--- src/rtl/serial_frame_deserializer_pkg.sv ---
// serdes_pkg: shared types and constants for the serial frame deserializer.
// Optional even-parity trailer bit is enabled by PARITY_CHECK_EN.
package serdes_pkg;

  typedef enum logic [1:0] {
    IDLE,
    SHIFT,
    PARITY
  } state_t;

  localparam logic DIR_LSB_FIRST = 1'b0;
  localparam logic DIR_MSB_FIRST = 1'b1;

  localparam int PARITY_BITS = 1;

endpackage

--- src/rtl/serial_frame_deserializer_if.sv ---
// Parallel valid/ready word interface of the deserializer.
// master drives the word, slave consumes it.
interface serial_frame_deserializer_if #(
  parameter int WIDTH = 8
);

  logic [WIDTH-1:0] par_data;
  logic             par_valid;
  logic             par_ready;

  modport master (
    output par_data,
    output par_valid,
    input  par_ready
  );

  modport slave (
    input  par_data,
    input  par_valid,
    output par_ready
  );

endinterface

--- src/rtl/serial_frame_deserializer.sv ---
// Framed serial-to-parallel receiver with one-entry holding register.
// Define PARITY_CHECK_EN to require a trailing even-parity bit per frame.
module serial_frame_deserializer
  import serdes_pkg::*;
#(
  parameter int WIDTH = 8
) (
  input  logic clk,
  input  logic reset,
  input  logic sin_valid,
  input  logic sin_data,
  input  logic sin_frame,
  input  logic msb_first,
  input  logic clear_err,
  serial_frame_deserializer_if.master par,
  output logic busy,
  output logic overrun,
  output logic frame_err,
  output logic parity_err
);

  localparam int CW = $clog2(WIDTH + 1);

  state_t           state_q;
  state_t           state_d;
  logic [WIDTH-1:0] sreg_q;
  logic [CW-1:0]    cnt_q;
  logic             dir_q;
  logic [WIDTH-1:0] data_q;
  logic             valid_q;

  logic             frame_stb;
  logic             data_stb;
  logic             last_bit;
  logic             frame_evt;
  logic             complete;
  logic             par_ok;
  logic             hold_free;
  logic             accept;
  logic             drop;
  logic [WIDTH-1:0] word;

  function automatic logic [WIDTH-1:0] shift_in(
    input logic [WIDTH-1:0] s,
    input logic             d,
    input logic             b
  );
    return (d == DIR_MSB_FIRST) ? {s[WIDTH-2:0], b}
                                : {b, s[WIDTH-1:1]};
  endfunction

  assign frame_stb = sin_valid && sin_frame;
  assign data_stb  = sin_valid && !sin_frame;
  assign last_bit  = (state_q == SHIFT) && data_stb
                  && (cnt_q == CW'(WIDTH - 1));
  assign frame_evt = frame_stb && (state_q != IDLE);
  assign hold_free = !valid_q || par.par_ready;

`ifdef PARITY_CHECK_EN
  logic par_evt;
  assign complete = (state_q == PARITY) && data_stb;
  assign word     = sreg_q;
  // Even parity: data bits plus parity bit hold an even count of ones.
  assign par_ok   = ~^{sreg_q, sin_data};
  assign par_evt  = complete && !par_ok;
`else
  assign complete = last_bit;
  assign word     = shift_in(sreg_q, dir_q, sin_data);
  assign par_ok   = 1'b1;
`endif

  assign accept = complete && par_ok && hold_free;
  assign drop   = complete && par_ok && !hold_free;

  assign par.par_data  = data_q;
  assign par.par_valid = valid_q;

  // FSM state register
  always_ff @(posedge clk or posedge reset) begin
    if (reset) state_q <= IDLE;
    else       state_q <= state_d;
  end

  // FSM next-state logic; a frame bit mid-word restarts in SHIFT
  always_comb begin
    state_d = state_q;
    unique case (state_q)
      IDLE: begin
        if (frame_stb) state_d = SHIFT;
      end
      SHIFT: begin
`ifdef PARITY_CHECK_EN
        if (last_bit) state_d = PARITY;
`else
        if (last_bit) state_d = IDLE;
`endif
      end
`ifdef PARITY_CHECK_EN
      PARITY: begin
        if (frame_stb)     state_d = SHIFT;
        else if (complete) state_d = IDLE;
      end
`endif
      default: state_d = IDLE;
    endcase
  end

  // FSM outputs: busy while any part of a frame is outstanding
  always_comb begin
    busy = (state_q != IDLE);
  end

  // Shift register, bit counter and latched bit order
  always_ff @(posedge clk or posedge reset) begin
    if (reset) begin
      sreg_q <= '0;
      cnt_q  <= '0;
      dir_q  <= DIR_LSB_FIRST;
    end else if (frame_stb) begin
      sreg_q <= shift_in('0, msb_first, sin_data);
      cnt_q  <= CW'(1);
      dir_q  <= msb_first;
    end else if (data_stb && state_q == SHIFT) begin
      sreg_q <= shift_in(sreg_q, dir_q, sin_data);
      cnt_q  <= last_bit ? '0 : cnt_q + CW'(1);
    end
  end

  // Holding register; a new word in the consume cycle keeps valid high
  always_ff @(posedge clk or posedge reset) begin
    if (reset) begin
      data_q  <= '0;
      valid_q <= 1'b0;
    end else if (accept) begin
      data_q  <= word;
      valid_q <= 1'b1;
    end else if (valid_q && par.par_ready) begin
      valid_q <= 1'b0;
    end
  end

  // Sticky error flags; a same-cycle event beats clear_err
  always_ff @(posedge clk or posedge reset) begin
    if (reset) begin
      overrun   <= 1'b0;
      frame_err <= 1'b0;
    end else begin
      overrun   <= (overrun && !clear_err) || drop;
      frame_err <= (frame_err && !clear_err) || frame_evt;
    end
  end

`ifdef PARITY_CHECK_EN
  // Sticky parity error flag
  always_ff @(posedge clk or posedge reset) begin
    if (reset) parity_err <= 1'b0;
    else       parity_err <= (parity_err && !clear_err) || par_evt;
  end
`else
  assign parity_err = 1'b0;
`endif

endmodule

--- src/flat_wrapper.sv ---
// flat-port wrapper written by rule: the top's interface ports become plain ports
module serial_frame_deserializer_flat import serdes_pkg::*;
#(
  parameter int WIDTH = 8
)
  (clk, reset, sin_valid, sin_data, sin_frame, msb_first, clear_err, busy, overrun, frame_err, parity_err, par_par_data, par_par_valid, par_par_ready);
  serial_frame_deserializer_if #(.WIDTH(WIDTH)) par_i ();
  input  logic clk;
  input  logic reset;
  input  logic sin_valid;
  input  logic sin_data;
  input  logic sin_frame;
  input  logic msb_first;
  input  logic clear_err;
  output logic busy;
  output logic overrun;
  output logic frame_err;
  output logic parity_err;
  output wire logic [$bits(par_i.par_data)-1:0] par_par_data;
  output wire logic [$bits(par_i.par_valid)-1:0] par_par_valid;
  input wire logic [$bits(par_i.par_ready)-1:0] par_par_ready;
  assign par_par_data = par_i.par_data;
  assign par_par_valid = par_i.par_valid;
  assign par_i.par_ready = par_par_ready;
  serial_frame_deserializer #(.WIDTH(WIDTH)) u_core (.clk(clk), .reset(reset), .sin_valid(sin_valid), .sin_data(sin_data), .sin_frame(sin_frame), .msb_first(msb_first), .clear_err(clear_err), .par(par_i), .busy(busy), .overrun(overrun), .frame_err(frame_err), .parity_err(parity_err));
endmodule
--- config.mk ---
export PLATFORM = ihp-sg13g2
export DESIGN_NAME = serial_frame_deserializer_flat
export DESIGN_NICKNAME = d
export VERILOG_FILES = /design/src/rtl/serial_frame_deserializer_pkg.sv /design/src/rtl/serial_frame_deserializer_if.sv /design/src/rtl/serial_frame_deserializer.sv /design/src/flat_wrapper.sv
export SDC_FILE = /design/constraint.sdc
export NUM_CORES = 1
export LEC_CHECK = 0
export ABC_AREA = 1
export BUFFER_PORTS_ARGS = -buffer_cell sg13g2_buf_2
export CAP_MARGIN = 20
export CORE_ASPECT_RATIO = 1.25
export CORE_UTILIZATION = 25
export CTS_CLUSTER_DIAMETER = 150
export DETAILED_ROUTE_END_ITERATION = 16
export PLACE_DENSITY = 0.53
export SYNTH_ARGS = -nofsm -noshare
export SYNTH_HDL_FRONTEND = slang
export SYNTH_SLANG_ARGS = --single-unit
export TNS_END_PERCENT = 1
--- constraint.sdc ---
create_clock -name clk -period 1.2 [get_ports clk]
set_input_delay 0.06 -clock clk [delete_from_list [all_inputs] [get_ports clk]]
set_output_delay 0.06 -clock clk [all_outputs]
set_load 0.005 [all_outputs]
Yosys cells after proc, flatten, opt, wreduce, memory -nomap -nowiden
Index checks and enable logic that the tools add are counted.
- $add $sub $neg: 1
- equality and inequality tests: 4
- mux-type cells: 12
- reductions and logical operators: 22
- operators with widths (cell ; number):
    8-bit two-way mux ; 4
    4-bit two-way mux ; 3
    1-bit logical AND ; 10
    2-bit nonzero test ; 3
    4-bit by 1-bit adder with 4-bit output (second input constant) ; 1
    4-bit by 3-bit == test with 1-bit output (second input constant) ; 1
    1-bit logical NOT ; 4
    2-bit two-way mux ; 2
    2-bit by 1-bit != test with 1-bit output (second input constant) ; 2
    2-bit case mux with 2 select lines ; 1
    1-bit logical OR ; 3
    2-bit by 1-bit == test with 1-bit output (second input constant) ; 1
    2-bit logical NOT ; 1
    1-bit two-way mux ; 2
    2-bit AND reduction ; 1
- register bits after elaboration: 26
- input port bits: 8
- output and inout bits: 13
- logic and storage cells: 47

Depth between registers and ports, before layout
Gate-level depths: netlist (run 1).
- depth in word-level cells: 7
- depth in mapped cells: 6

Worst setup path after synthesis (run 1)
OpenSTA, ideal clock, no wires.
- path kind: reg-to-reg
- start: register u_core.state_q[0]
- end: register u_core.cnt_q[2]
- arrival time: 0.623 ns
- data required time: 1.076 ns
- path slack: 0.453 ns
- cell stages (with the launch flop): 6
- path buffers: 1
- clock period less this slack: 0.747 ns
- cells stage by stage: dfrbpq_1 nand2_2 nor2_2 buf_4 nand3_1 a21oi_1
- word-level cells in the longest chain between the ends: 6
- elaborated cells between the ends (all ways): 7
- those cells by class: eq/ne: 1; mux: 3; reduce/logical: 3
- ends and longest elaborated chain (what ; line ; source):
    start: declaration ; serial_frame_deserializer.sv:24 ; state_t state_q;
    start signal: assignment ; serial_frame_deserializer.sv:81 ; else state_q <= state_d;
    2-bit by 1-bit == test with 1-bit output * ; serial_frame_deserializer.sv:54, serial_frame_deserializer.sv:123 ;
    1-bit logical AND * ; serial_frame_deserializer.sv:54, serial_frame_deserializer.sv:123 ;
    1-bit logical AND ; serial_frame_deserializer.sv:55 ; && (cnt_q == CW'(WIDTH - 1));
    4-bit two-way mux ; serial_frame_deserializer.sv:125 ; cnt_q <= last_bit ? '0 : cnt_q + CW'(1);
    4-bit two-way mux ; serial_frame_deserializer.sv:123 ; end else if (data_stb && state_q == SHIFT) begin
    4-bit two-way mux ; serial_frame_deserializer.sv:119 ; end else if (frame_stb) begin
    end signal: assignment ; serial_frame_deserializer.sv:125 ;
    end: declaration ; serial_frame_deserializer.sv:27 ; logic [CW-1:0] cnt_q;
Mark *: on every way between the ends. The rest lies on a longest branch, timed or not. The select of a mux whose other input is x is not followed.
A chain may end at the register's enable or synchronous reset.

Worst setup path after layout (run 1)
- start: register u_core.state_q[0]
- end: register u_core.sreg_q[4]
- word-level cells in the longest chain between the ends: 3
- ends and longest elaborated chain (what ; line ; source):
    2-bit by 1-bit == test with 1-bit output ; serial_frame_deserializer.sv:123 ;
    1-bit logical AND ; serial_frame_deserializer.sv:123 ;
    2-bit nonzero test (no source line) ; -- ;
    end signal: assignment ; serial_frame_deserializer.sv:120 ; sreg_q <= shift_in('0, msb_first, sin_data);
    end signal: assignment ; serial_frame_deserializer.sv:124 ; sreg_q <= shift_in(sreg_q, dir_q, sin_data);
    end: declaration ; serial_frame_deserializer.sv:26 ; logic [WIDTH-1:0] sreg_q;
No other way between the ends.

==> results.toml, run 1 <==
[outcome]
status = "finished, final reports clean"

[critical_path]
path_cells = "nand2_2 -> nor2_2 -> buf_2 -> buf_1 -> nand2_1 -> o21ai_1"
reg2reg_depth = 6
end_kind = "register"
crit_buf_inv = 2
required_ps = 1260
cp_slowest_cell = "dfrbpq_1"
slowest_delay_ps = 220
cp-start-kind = "register"
arrival_ps = 1040
rr_startpoint = "u_core.state_q[0]"
crit_family = "buffers and inverters"
reg2reg_slack_ps = 220
critical_path_class = "reg2reg"
r2r_end = "u_core.sreg_q[4]"
crit_fanout = 8

[route]
drtAntennaViolNets = 0
routed_via_density = 5.534
wl_per_cell_microns = 20.86
drc = 0
drt-initial-drc-count = 43
vias = 974
route.metal3.wl_mm = 1.592
wl_metal4_microns = 64
metal2_length_mm = 2.015
wl_mm = 3.672
dr.pass1.iters = 4

[synthesis]
syn-mean-instance-area_sq_um = 15.21
synth_area_leader_cell = "dfrbpq_1"
synth.area.top_cells = "dfrbpq_1 57%, nand2_1 18%, o21ai_1 5.5%, nand4_1 4.0%, inv_1 3.3%"
syn_area_sq_um = 2159
synth_warnings = 1
yosysSeqAreaShare = 0.5672
syn-num-nets = 150
ys_types = 18
syn-instance-count = 142
yosysTopAreaCellShare = 0.5672
synth-seq-cells = 25

[cts]
cts.clk_slew.worst_paths_ps = 50
cts.hold.buffers_added = 0
cts_buffers = 5
postCtsSetupRepairBufs = 0
clockBufferDepth = 2
insertion_delay_ps = 190
cts_root_buf = "buf_4"
cts_htree_levels = 2
cts_tree = "done"
cts_resized = 0
numClockSinks = 25

[final_layout]
mostFrequentLayoutCells = "54 x nand2_1, 25 x dfrbpq_1, 20 x buf_2"
final_core_util = 0.2918
nets = 183
instances_no_fill = 176
area_growth_pct = 13.87
drive_gt1_frac = 0.1705
insertedDiodeCount = 0
final_common_cell = "nand2_1"

[sta]
post-route-period-util = 0.8139
finalWorstPathRequiredPeriod_ps = 976.7
rsz0062_at_grt = "no"
final-setup-viol-count = 0
clock_skew_ps = 6.815
drv_fanout = 0
fmax_mhz = 1024
slew_headroom = 0.9183
fin_setup_tns_ps = 0
slew_violations = 0
hold_viol_final = 0
worstMarginPinSlew_ps = 204.9

[power_and_ir_drop]
power.density_nw_per_um2 = 716.9
ir_drop_v = 0.003592
leakage_nw = 380.8
finalPower_mw = 1.762

[floorplanning]
rows = 27
initial_utilization = 0.2562
tap_cells = 0
die-area_sq_um = 16410
dieHeight_microns = 138.9
die_w_microns = 118.1
core_sq_um = 8426
io_pins = 21

[job]
cap_violations = 0

[global_routing]
antenna_found_initial = 0
grt_max_degree = 9
grt_pass1_wl_mm = 5.925
grt_pass1_vias = 998
grtUsageTotal = 0.03311
grt.overflow.total = 0

[place]
gp_congestion = 0.4475
placed_cells_incl_taps = 168
dp_hpwl_mm = 2.873
port_buffers = 19

[hold_path]
hold_end = "u_core.dir_q"
holdCritPathClass = "in2reg"
min_from = "msb_first"
hold-path-cell-count = 3
sequential cells by signal (all words and copies together), names as in the netlist:
signal and count:
u_core.state_q 1, u_core.frame_err 1, u_core.sreg_q 8, u_core.overrun 1
u_core.par.par_data 8, u_core.par.par_valid 1, u_core.dir_q 1, u_core.cnt_q 4
cell usage after synthesis (all sizes together):
cell type  number
o21ai          13
nor2            5
nor3            1
nor2b           1
nand4           8
dfrbpq         25
a21oi           6
nand3           4
nand2b          1
nand2          56
tielo           1
buf             7
inv            14
logic make-up after synthesis:
kind of cell	synth area share
other	0.003361
and+or+nand+nor	0.2832
buffers and inverters	0.06639
DFF	0.5672
AOI/OAI and AO/OA	0.07983
cell type report:
class,count,area (sq um)
Multi-Input combinational cell,95,783.8
Tie cell,1,7.258
Inverter,14,78.02
Clock buffer,5,72.58
Clock inverter,3,16.33
Timing Repair Buffer,33,275.8
Sequential cell,25,1225
Fill cell,580,5968
through the flow:
| step | setup slack, ps | hold slack, ps | instance area, sq um |
|---|---|---|---|
| after detailed placement | 251.1 | 253.8 | 2370 |
| after global routing | 123.6 | 52.46 | 2459 |
| after global placement | 258.0 | 246.6 | 2370 |
| after CTS | 226.5 | 45.00 | 2459 |
| final | 223.3 | 53.15 | 2459 |
| after floorplan | 452.8 | 159.4 | 2159 |
power breakdown:
group	switching (mW)	internal [mW]
logic	0.101	0.0684
clock network	0.180	0.162
registers	0.0294	1.22
routing by layer:
metal	vias up	share of wire	GRT usage
Metal5	-	0	0
Metal4	0	0.017	0
Metal3	14	0.43	0.05218
Metal2	426	0.55	0.08403
Metal1	534	-	-
worst reg2reg max path, stage delays in order, from the launching register on:
cell	delay (ps)
dfrbpq_1	220
nand2_2	90
nor2_2	120
buf_2	150
buf_1	140
nand2_1	80
o21ai_1	40
worst max path at each step:
stage	depth (start not counted)	endpoint	slack [ps]	startpoint
after global placement	5	u_core.par.par_data[7]	260	u_core.cnt_q[0]
after CTS	6	u_core.sreg_q[4]	230	u_core.state_q[0]
after detailed placement	6	u_core.sreg_q[4]	250	u_core.state_q[0]
after floorplan	5	u_core.cnt_q[2]	450	u_core.state_q[0]
final	6	u_core.sreg_q[4]	220	u_core.state_q[0]
after global routing	6	u_core.sreg_q[4]	120	u_core.state_q[0]
(Power assumes the default switching activity.)
==> run 2: changes to the inputs <==
--- a/config.mk
+++ b/config.mk
@@ -5,7 +5,7 @@
 export SDC_FILE = /design/constraint.sdc
 export NUM_CORES = 1
 export LEC_CHECK = 0
-export ABC_AREA = 1
+export ABC_AREA = 0
 export BUFFER_PORTS_ARGS = -buffer_cell sg13g2_buf_2
 export CAP_MARGIN = 20
 export CORE_ASPECT_RATIO = 1.25
==> constraint.sdc (replaced) <==
create_clock -name clk -period 1 [get_ports clk]
set_input_delay 0.05 -clock clk [delete_from_list [all_inputs] [get_ports clk]]
set_output_delay 0.05 -clock clk [all_outputs]
set_load 0.005 [all_outputs]
==> run 2 against run 1 <==
Clock-buffer cell count unchanged. Worst setup slack got worse by 140 ps. Via count decreased by 21%. Total power increased by 26%. Synthesized cell count decreased by 30%. Non-clock buffer count decreased by 4. Utilization increased by 0.60 points. Critical path depth decreased by 2. Sequential power increased by 22%. Critical path type unchanged. Critical endpoint is now u_core.par.par_data[1].
==> results.toml, run 2 <==
[power_and_ir_drop]
ir_drop_v = 0.003457
p_seq_frac = 0.692
power.switching_uw = 371.8
comb_power_share = 0.121
internal-power_mw = 1.842
finalPower_mw = 2.214
power.share.clock = 0.186
leakage_nw = 363.3
swShare = 0.1679
power.density_nw_per_um2 = 921.8

[cts]
cts_tree = "done"
cts_root_buf = "buf_4"
cts.clk_slew.worst_paths_ps = 50
postCtsSetupRepairBufs = 0
clockBufferDepth = 2
cts.hold.buffers_added = 0
cts_buffers = 5
cts_htree_levels = 2
numClockSinks = 25
insertion_delay_ps = 190

[final_layout]
mostFrequentLayoutCells = "24 x dfrbpq_1, 22 x buf_2, 21 x mux2_1"
final_common_cell = "dfrbpq_1"
instances_no_fill = 130
drive_gt1_frac = 0.2308
nets = 137
ff_latch_area_sq_um = 1227
multi_input_area_sq_um = 800.2
insertedDiodeCount = 0
final_cell_area_sq_um = 2402
area_growth_pct = 13.26
final_core_util = 0.2978
n_fill_cell = 541

[global_routing]
grtUsageTotal = 0.03175
grt_pass1_vias = 858
grt_pass1_wl_mm = 5.544
grt_max_degree = 9
antenna_found_initial = 0
grt.overflow.total = 0

[sta]
fmax_mhz = 1088
post-route-period-util = 0.9193
drv_fanout = 0
clock_skew_ps = 3.479
slew_violations = 0
slew_headroom = 0.9054
final-setup-viol-count = 0
fin_setup_tns_ps = 0
rsz0062_at_grt = "no"
worstMarginPinSlew_ps = 237.3
hold_viol_final = 0
finalWorstPathRequiredPeriod_ps = 919.3

[floorplanning]
die_w_microns = 117.4
dieHeight_microns = 138.0
initial_utilization = 0.2629
tap_cells = 0
core_sq_um = 8067
rows = 26
die-area_sq_um = 16200
io_pins = 21

[synthesis]
synth_area_leader_cell = "dfrbpq_1"
synth.area.top_cells = "dfrbpq_1 58%, mux2_1 18%, a21o_1 4.2%, nor2b_1 3.8%, o21ai_1 2.6%"
yosysSeqAreaShare = 0.5774
yosysTopAreaCellShare = 0.5774
synth-seq-cells = 25
ys_top_cells_by_count = "25 x dfrbpq_1, 21 x mux2_1, 9 x nor2b_1"
syn-mean-instance-area_sq_um = 21.42
syn-num-nets = 107
syn_area_sq_um = 2121
yosysMostFrequentCell = "dfrbpq_1"
synth_warnings = 1
ys_types = 22
syn-instance-count = 99
synth_flop_cell = "dfrbpq_1"

[route]
drc = 0
wl_per_cell_microns = 26.43
vias = 770
drtAntennaViolNets = 0
routed_via_density = 5.923
drt-initial-drc-count = 47
dr.pass1.iters = 4
wl_mm = 3.436

[job]
cap_violations = 0

[critical_path]
required_ps = 1080
path_cells = "and4_1 -> nand4_1 -> buf_4 -> mux2_1"
arrival_ps = 1000
slowest_delay_ps = 200
end_kind = "register"
cp_slowest_cell = "dfrbpq_2"
cp-start-kind = "register"
critical_path_class = "reg2reg"
crit_fanout = 8

[place]
gp_congestion = 0.4693
port_buffers = 19
dpl_cell_area_sq_um = 2304
placed_cells_incl_taps = 122
dp_hpwl_mm = 2.737

[outcome]
status = "finished, final reports clean"

[hold_path]
holdCritPathClass = "in2reg"
==> run 2: cell type report <==
| class | instances | area share |
|---|---|---|
| clock buffers | 5 | 0.03021 |
| clock inverters | 3 | 0.006798 |
| inverters | 4 | 0.009063 |
| multi-input cells | 63 | 0.3331 |
| flip-flops and latches | 25 | 0.5106 |
| tie cells | 1 | 0.003021 |
| repair buffers | 29 | 0.1073 |
==> run 2: cells by family after synthesis <==
| kind of cell | Yosys count | synth area share |
|---|---|---|
| buffers and inverters | 10 | 0.04192 |
| DFF | 25 | 0.5774 |
| muxes | 21 | 0.1796 |
| and+or+nand+nor | 26 | 0.1163 |
| AOI/OAI and AO/OA | 16 | 0.08125 |
| other | 1 | 0.003422 |
==> run 2: worst paths after layout <==
path | start | end | slack, ps | cells after the start
worst max-delay path | u_core.cnt_q[2] | u_core.par.par_data[1] | 80 | 4
worst min-delay path | clear_err | u_core.frame_err | 50 | 3
worst max register to register | u_core.cnt_q[2] | u_core.par.par_data[1] | 80 | 4
worst min register to register | u_core.cnt_q[3] | u_core.cnt_q[3] | 270 | 1
max in group asynchronous | reset | u_core.sreg_q[3] | 540 | 3
min in group asynchronous | reset | u_core.par.par_data[0] | 150 | 2
==> run 2: metal layers <==
metal   vias up  global-route usage  part of all wire  wire length [microns]
Metal5        -                   0                 0                      0
Metal4        0                   0             0.013                     46
Metal3        5             0.05168              0.44                   1523
Metal2      348             0.07843              0.54                   1866
Metal1      417                   -                 -                      -
==> run 2: power groups by stage <==
stage / Sequential (mW) / Combinational (mW) / Clock (mW)
floorplan: 1.54 / 0.186 / 0
global placement: 1.55 / 0.269 / 0
detailed placement: 1.55 / 0.271 / 0
CTS: 1.53 / 0.273 / 0.427
global route: 1.54 / 0.297 / 0.473
finish: 1.53 / 0.269 / 0.413
==> run 2: per-stage QoR <==
step,setup WS [ps],hold slack (ps)
floorplan,89.27,131.1
global placement,55.12,244.0
detailed placement,46.90,243.8
CTS,25.85,36.35
global route,24.18,37.24
finish,80.70,46.14
==> run 2: worst max-delay path, delay by kind of cell (launching register included) <==
family                 cells  cell delay, ps
buffers and inverters      1             140
and+or+nand+nor            2             330
DFF                        1             200
muxes                      1             130
==> run 2: timing repair <==
item	CTS	global route
endpoints found under the hold margin	0	0
endpoints found under the setup margin	0	10
gates resized for setup	0	3
==> run 3: changes to the inputs <==
--- a/config.mk
+++ b/config.mk
@@ -8,11 +8,11 @@
 export ABC_AREA = 0
 export BUFFER_PORTS_ARGS = -buffer_cell sg13g2_buf_2
 export CAP_MARGIN = 20
-export CORE_ASPECT_RATIO = 1.25
-export CORE_UTILIZATION = 25
+export CORE_UTILIZATION = 49
 export CTS_CLUSTER_DIAMETER = 150
+export CTS_CLUSTER_SIZE = 6
 export DETAILED_ROUTE_END_ITERATION = 16
-export PLACE_DENSITY = 0.53
+export PLACE_DENSITY = 0.84
 export SYNTH_ARGS = -nofsm -noshare
 export SYNTH_HDL_FRONTEND = slang
 export SYNTH_SLANG_ARGS = --single-unit
==> run 3 against run 2 <==
Non-clock buffer count up 4. First-iteration DRC count up 55%. Hold slack lost 23 ps. Fmax decreased by 1.8%. Die area decreased by 37%. Cell count is 3.1% higher. Clock power down 22%. Sequential share of layout area is 0.080 points lower.
==> results.toml, run 3 (synthesized netlist as in run 2, its figures left out) <==
[outcome]
status = "finished, final reports clean"

[critical_path]
end_kind = "register"
slowest_delay_ps = 210
crit_family = "simple AND/OR/NAND/NOR gates"
crit_cells = 4
cp-start-kind = "register"
path_cells = "and4_1 -> nand4_1 -> buf_2 -> mux2_1"
crit_buf_inv = 1
reg2reg_depth = 4
required_ps = 1090
arrival_ps = 1020
cp_slowest_cell = "dfrbpq_2"
crit_fanout = 6
critical_path_class = "reg2reg"
reg2reg_slack_ps = 60

[route]
drt-initial-drc-count = 73
vias = 813
metal2_length_mm = 1.771
dr.pass1.iters = 4
wl_metal4_microns = 97
wl_mm = 3.272
drc = 0
drtAntennaViolNets = 0
routed_via_density = 6.067
route.metal3.wl_mm = 1.402
wl_per_cell_microns = 24.42

[sta]
worstMarginPinSlew_ps = 234.7
rsz0062_at_grt = "no"
slew_violations = 0
final-setup-viol-count = 0
finalWorstPathRequiredPeriod_ps = 936.4
fmax_mhz = 1068
slew_headroom = 0.9064
post-route-period-util = 0.9364
clock_skew_ps = 4.954
hold_viol_final = 0
drv_fanout = 0
worst_slack_ps = 63.57

[power_and_ir_drop]
leakage_nw = 124.4
ir_drop_v = 0.006588
power.density_nw_per_um2 = 879.4

[floorplanning]
initial_utilization = 0.5056
core_sq_um = 4195
die_w_microns = 100.8
io_pins = 21
rows = 17
die-area_sq_um = 10160
tap_cells = 0
dieHeight_microns = 100.8

[final_layout]
area_growth_pct = 13.77
final_core_util = 0.5753
insertedDiodeCount = 0
mostFrequentLayoutCells = "25 x buf_2, 22 x dfrbpq_1, 21 x mux2_1"
ff_latch_area_sq_um = 1230
final_common_cell = "buf_2"
n_fill_cell = 229
multi_input_area_sq_um = 800.2
nets = 141
drive_gt1_frac = 0.2239

[cts]
cts.clk_slew.worst_paths_ps = 80
insertion_delay_ps = 200
numClockSinks = 25
cts_tree = "done"
clockBufferDepth = 2
cts_root_buf = "buf_2"
cts_buffers = 5
cts_htree_levels = 2

[job]
cap_violations = 0

[global_routing]
grt_max_degree = 9
grtUsageTotal = 0.04858
grt_pass1_wl_mm = 5.191
grt.overflow.total = 0
antenna_found_initial = 0
grt_pass1_vias = 858

[place]
gp_congestion = 0.4699
port_buffers = 19
pre_cts_ws_ps = -17.24
dp_hpwl_mm = 2.534

[hold_path]
holdCritPathClass = "in2reg"
hold-path-cell-count = 3
## run 3: final timing paths
path / from / to
max: u_core.cnt_q[0] / u_core.par.par_data[6]
min: clear_err / u_core.frame_err
max reg2reg: u_core.cnt_q[0] / u_core.par.par_data[6]
min reg2reg: u_core.cnt_q[3] / u_core.cnt_q[3]
max in group asynchronous: reset / u_core.par.par_data[0]
min in group asynchronous: reset / u_core.state_q[0]
## run 3: worst register-to-register path, stage by stage (launching register included)
cell	delay, ps
dfrbpq_2	210
and4_1	190
nand4_1	130
buf_2	150
mux2_1	150
## run 3: what timing repair did
| action | 4_1_cts | 5_1_grt |
|---|---|---|
| pin swaps | 0 | 2 |
| resized for setup | 2 | 2 |
| setup endpoints to repair | 6 | 8 |
| endpoints found under the hold margin | 0 | 0 |
| setup buffers | 0 | 4 |
| hold buffers | 0 | 0 |
| gates cloned | 0 | 0 |
## run 3: layout make-up
type                    count  share of cell area
clock inverters             3            0.006767
inverters                   4            0.009023
repair buffers             33              0.1211
multi-input cells          63              0.3316
flip-flops and latches     25              0.5098
clock buffers               5             0.01880
tie cells                   1            0.003008
## run 3: metrics by stage
step	hold WS [ps]	instance area, sq um	total power [mW]	cells	TNS (ps)
global route	0.2242	2413	2.204	134	0
detailed placement	244.0	2315	1.819	122	-55.77
CTS	17.97	2380	2.124	130	0
global placement	244.5	2315	1.810	122	0
finish	23.32	2413	2.122	134	0
floorplan	131.1	2121	1.728	99	0
## run 3: per-layer routing
| layer | vias to the layer above | track usage | part of all wire |
|---|---|---|---|
| Metal1 | 429 | - | - |
| Metal2 | 362 | 0.1276 | 0.54 |
| Metal3 | 22 | 0.07357 | 0.43 |
| Metal4 | 0 | 0 | 0.030 |
| Metal5 | - | 0 | 0 |
## run 3: report_power, final
part	total (mW)	internal [mW]	switching [mW]
sequential	1.53	1.48	0.0472
clock	0.322	0.110	0.212
combinational	0.271	0.164	0.107
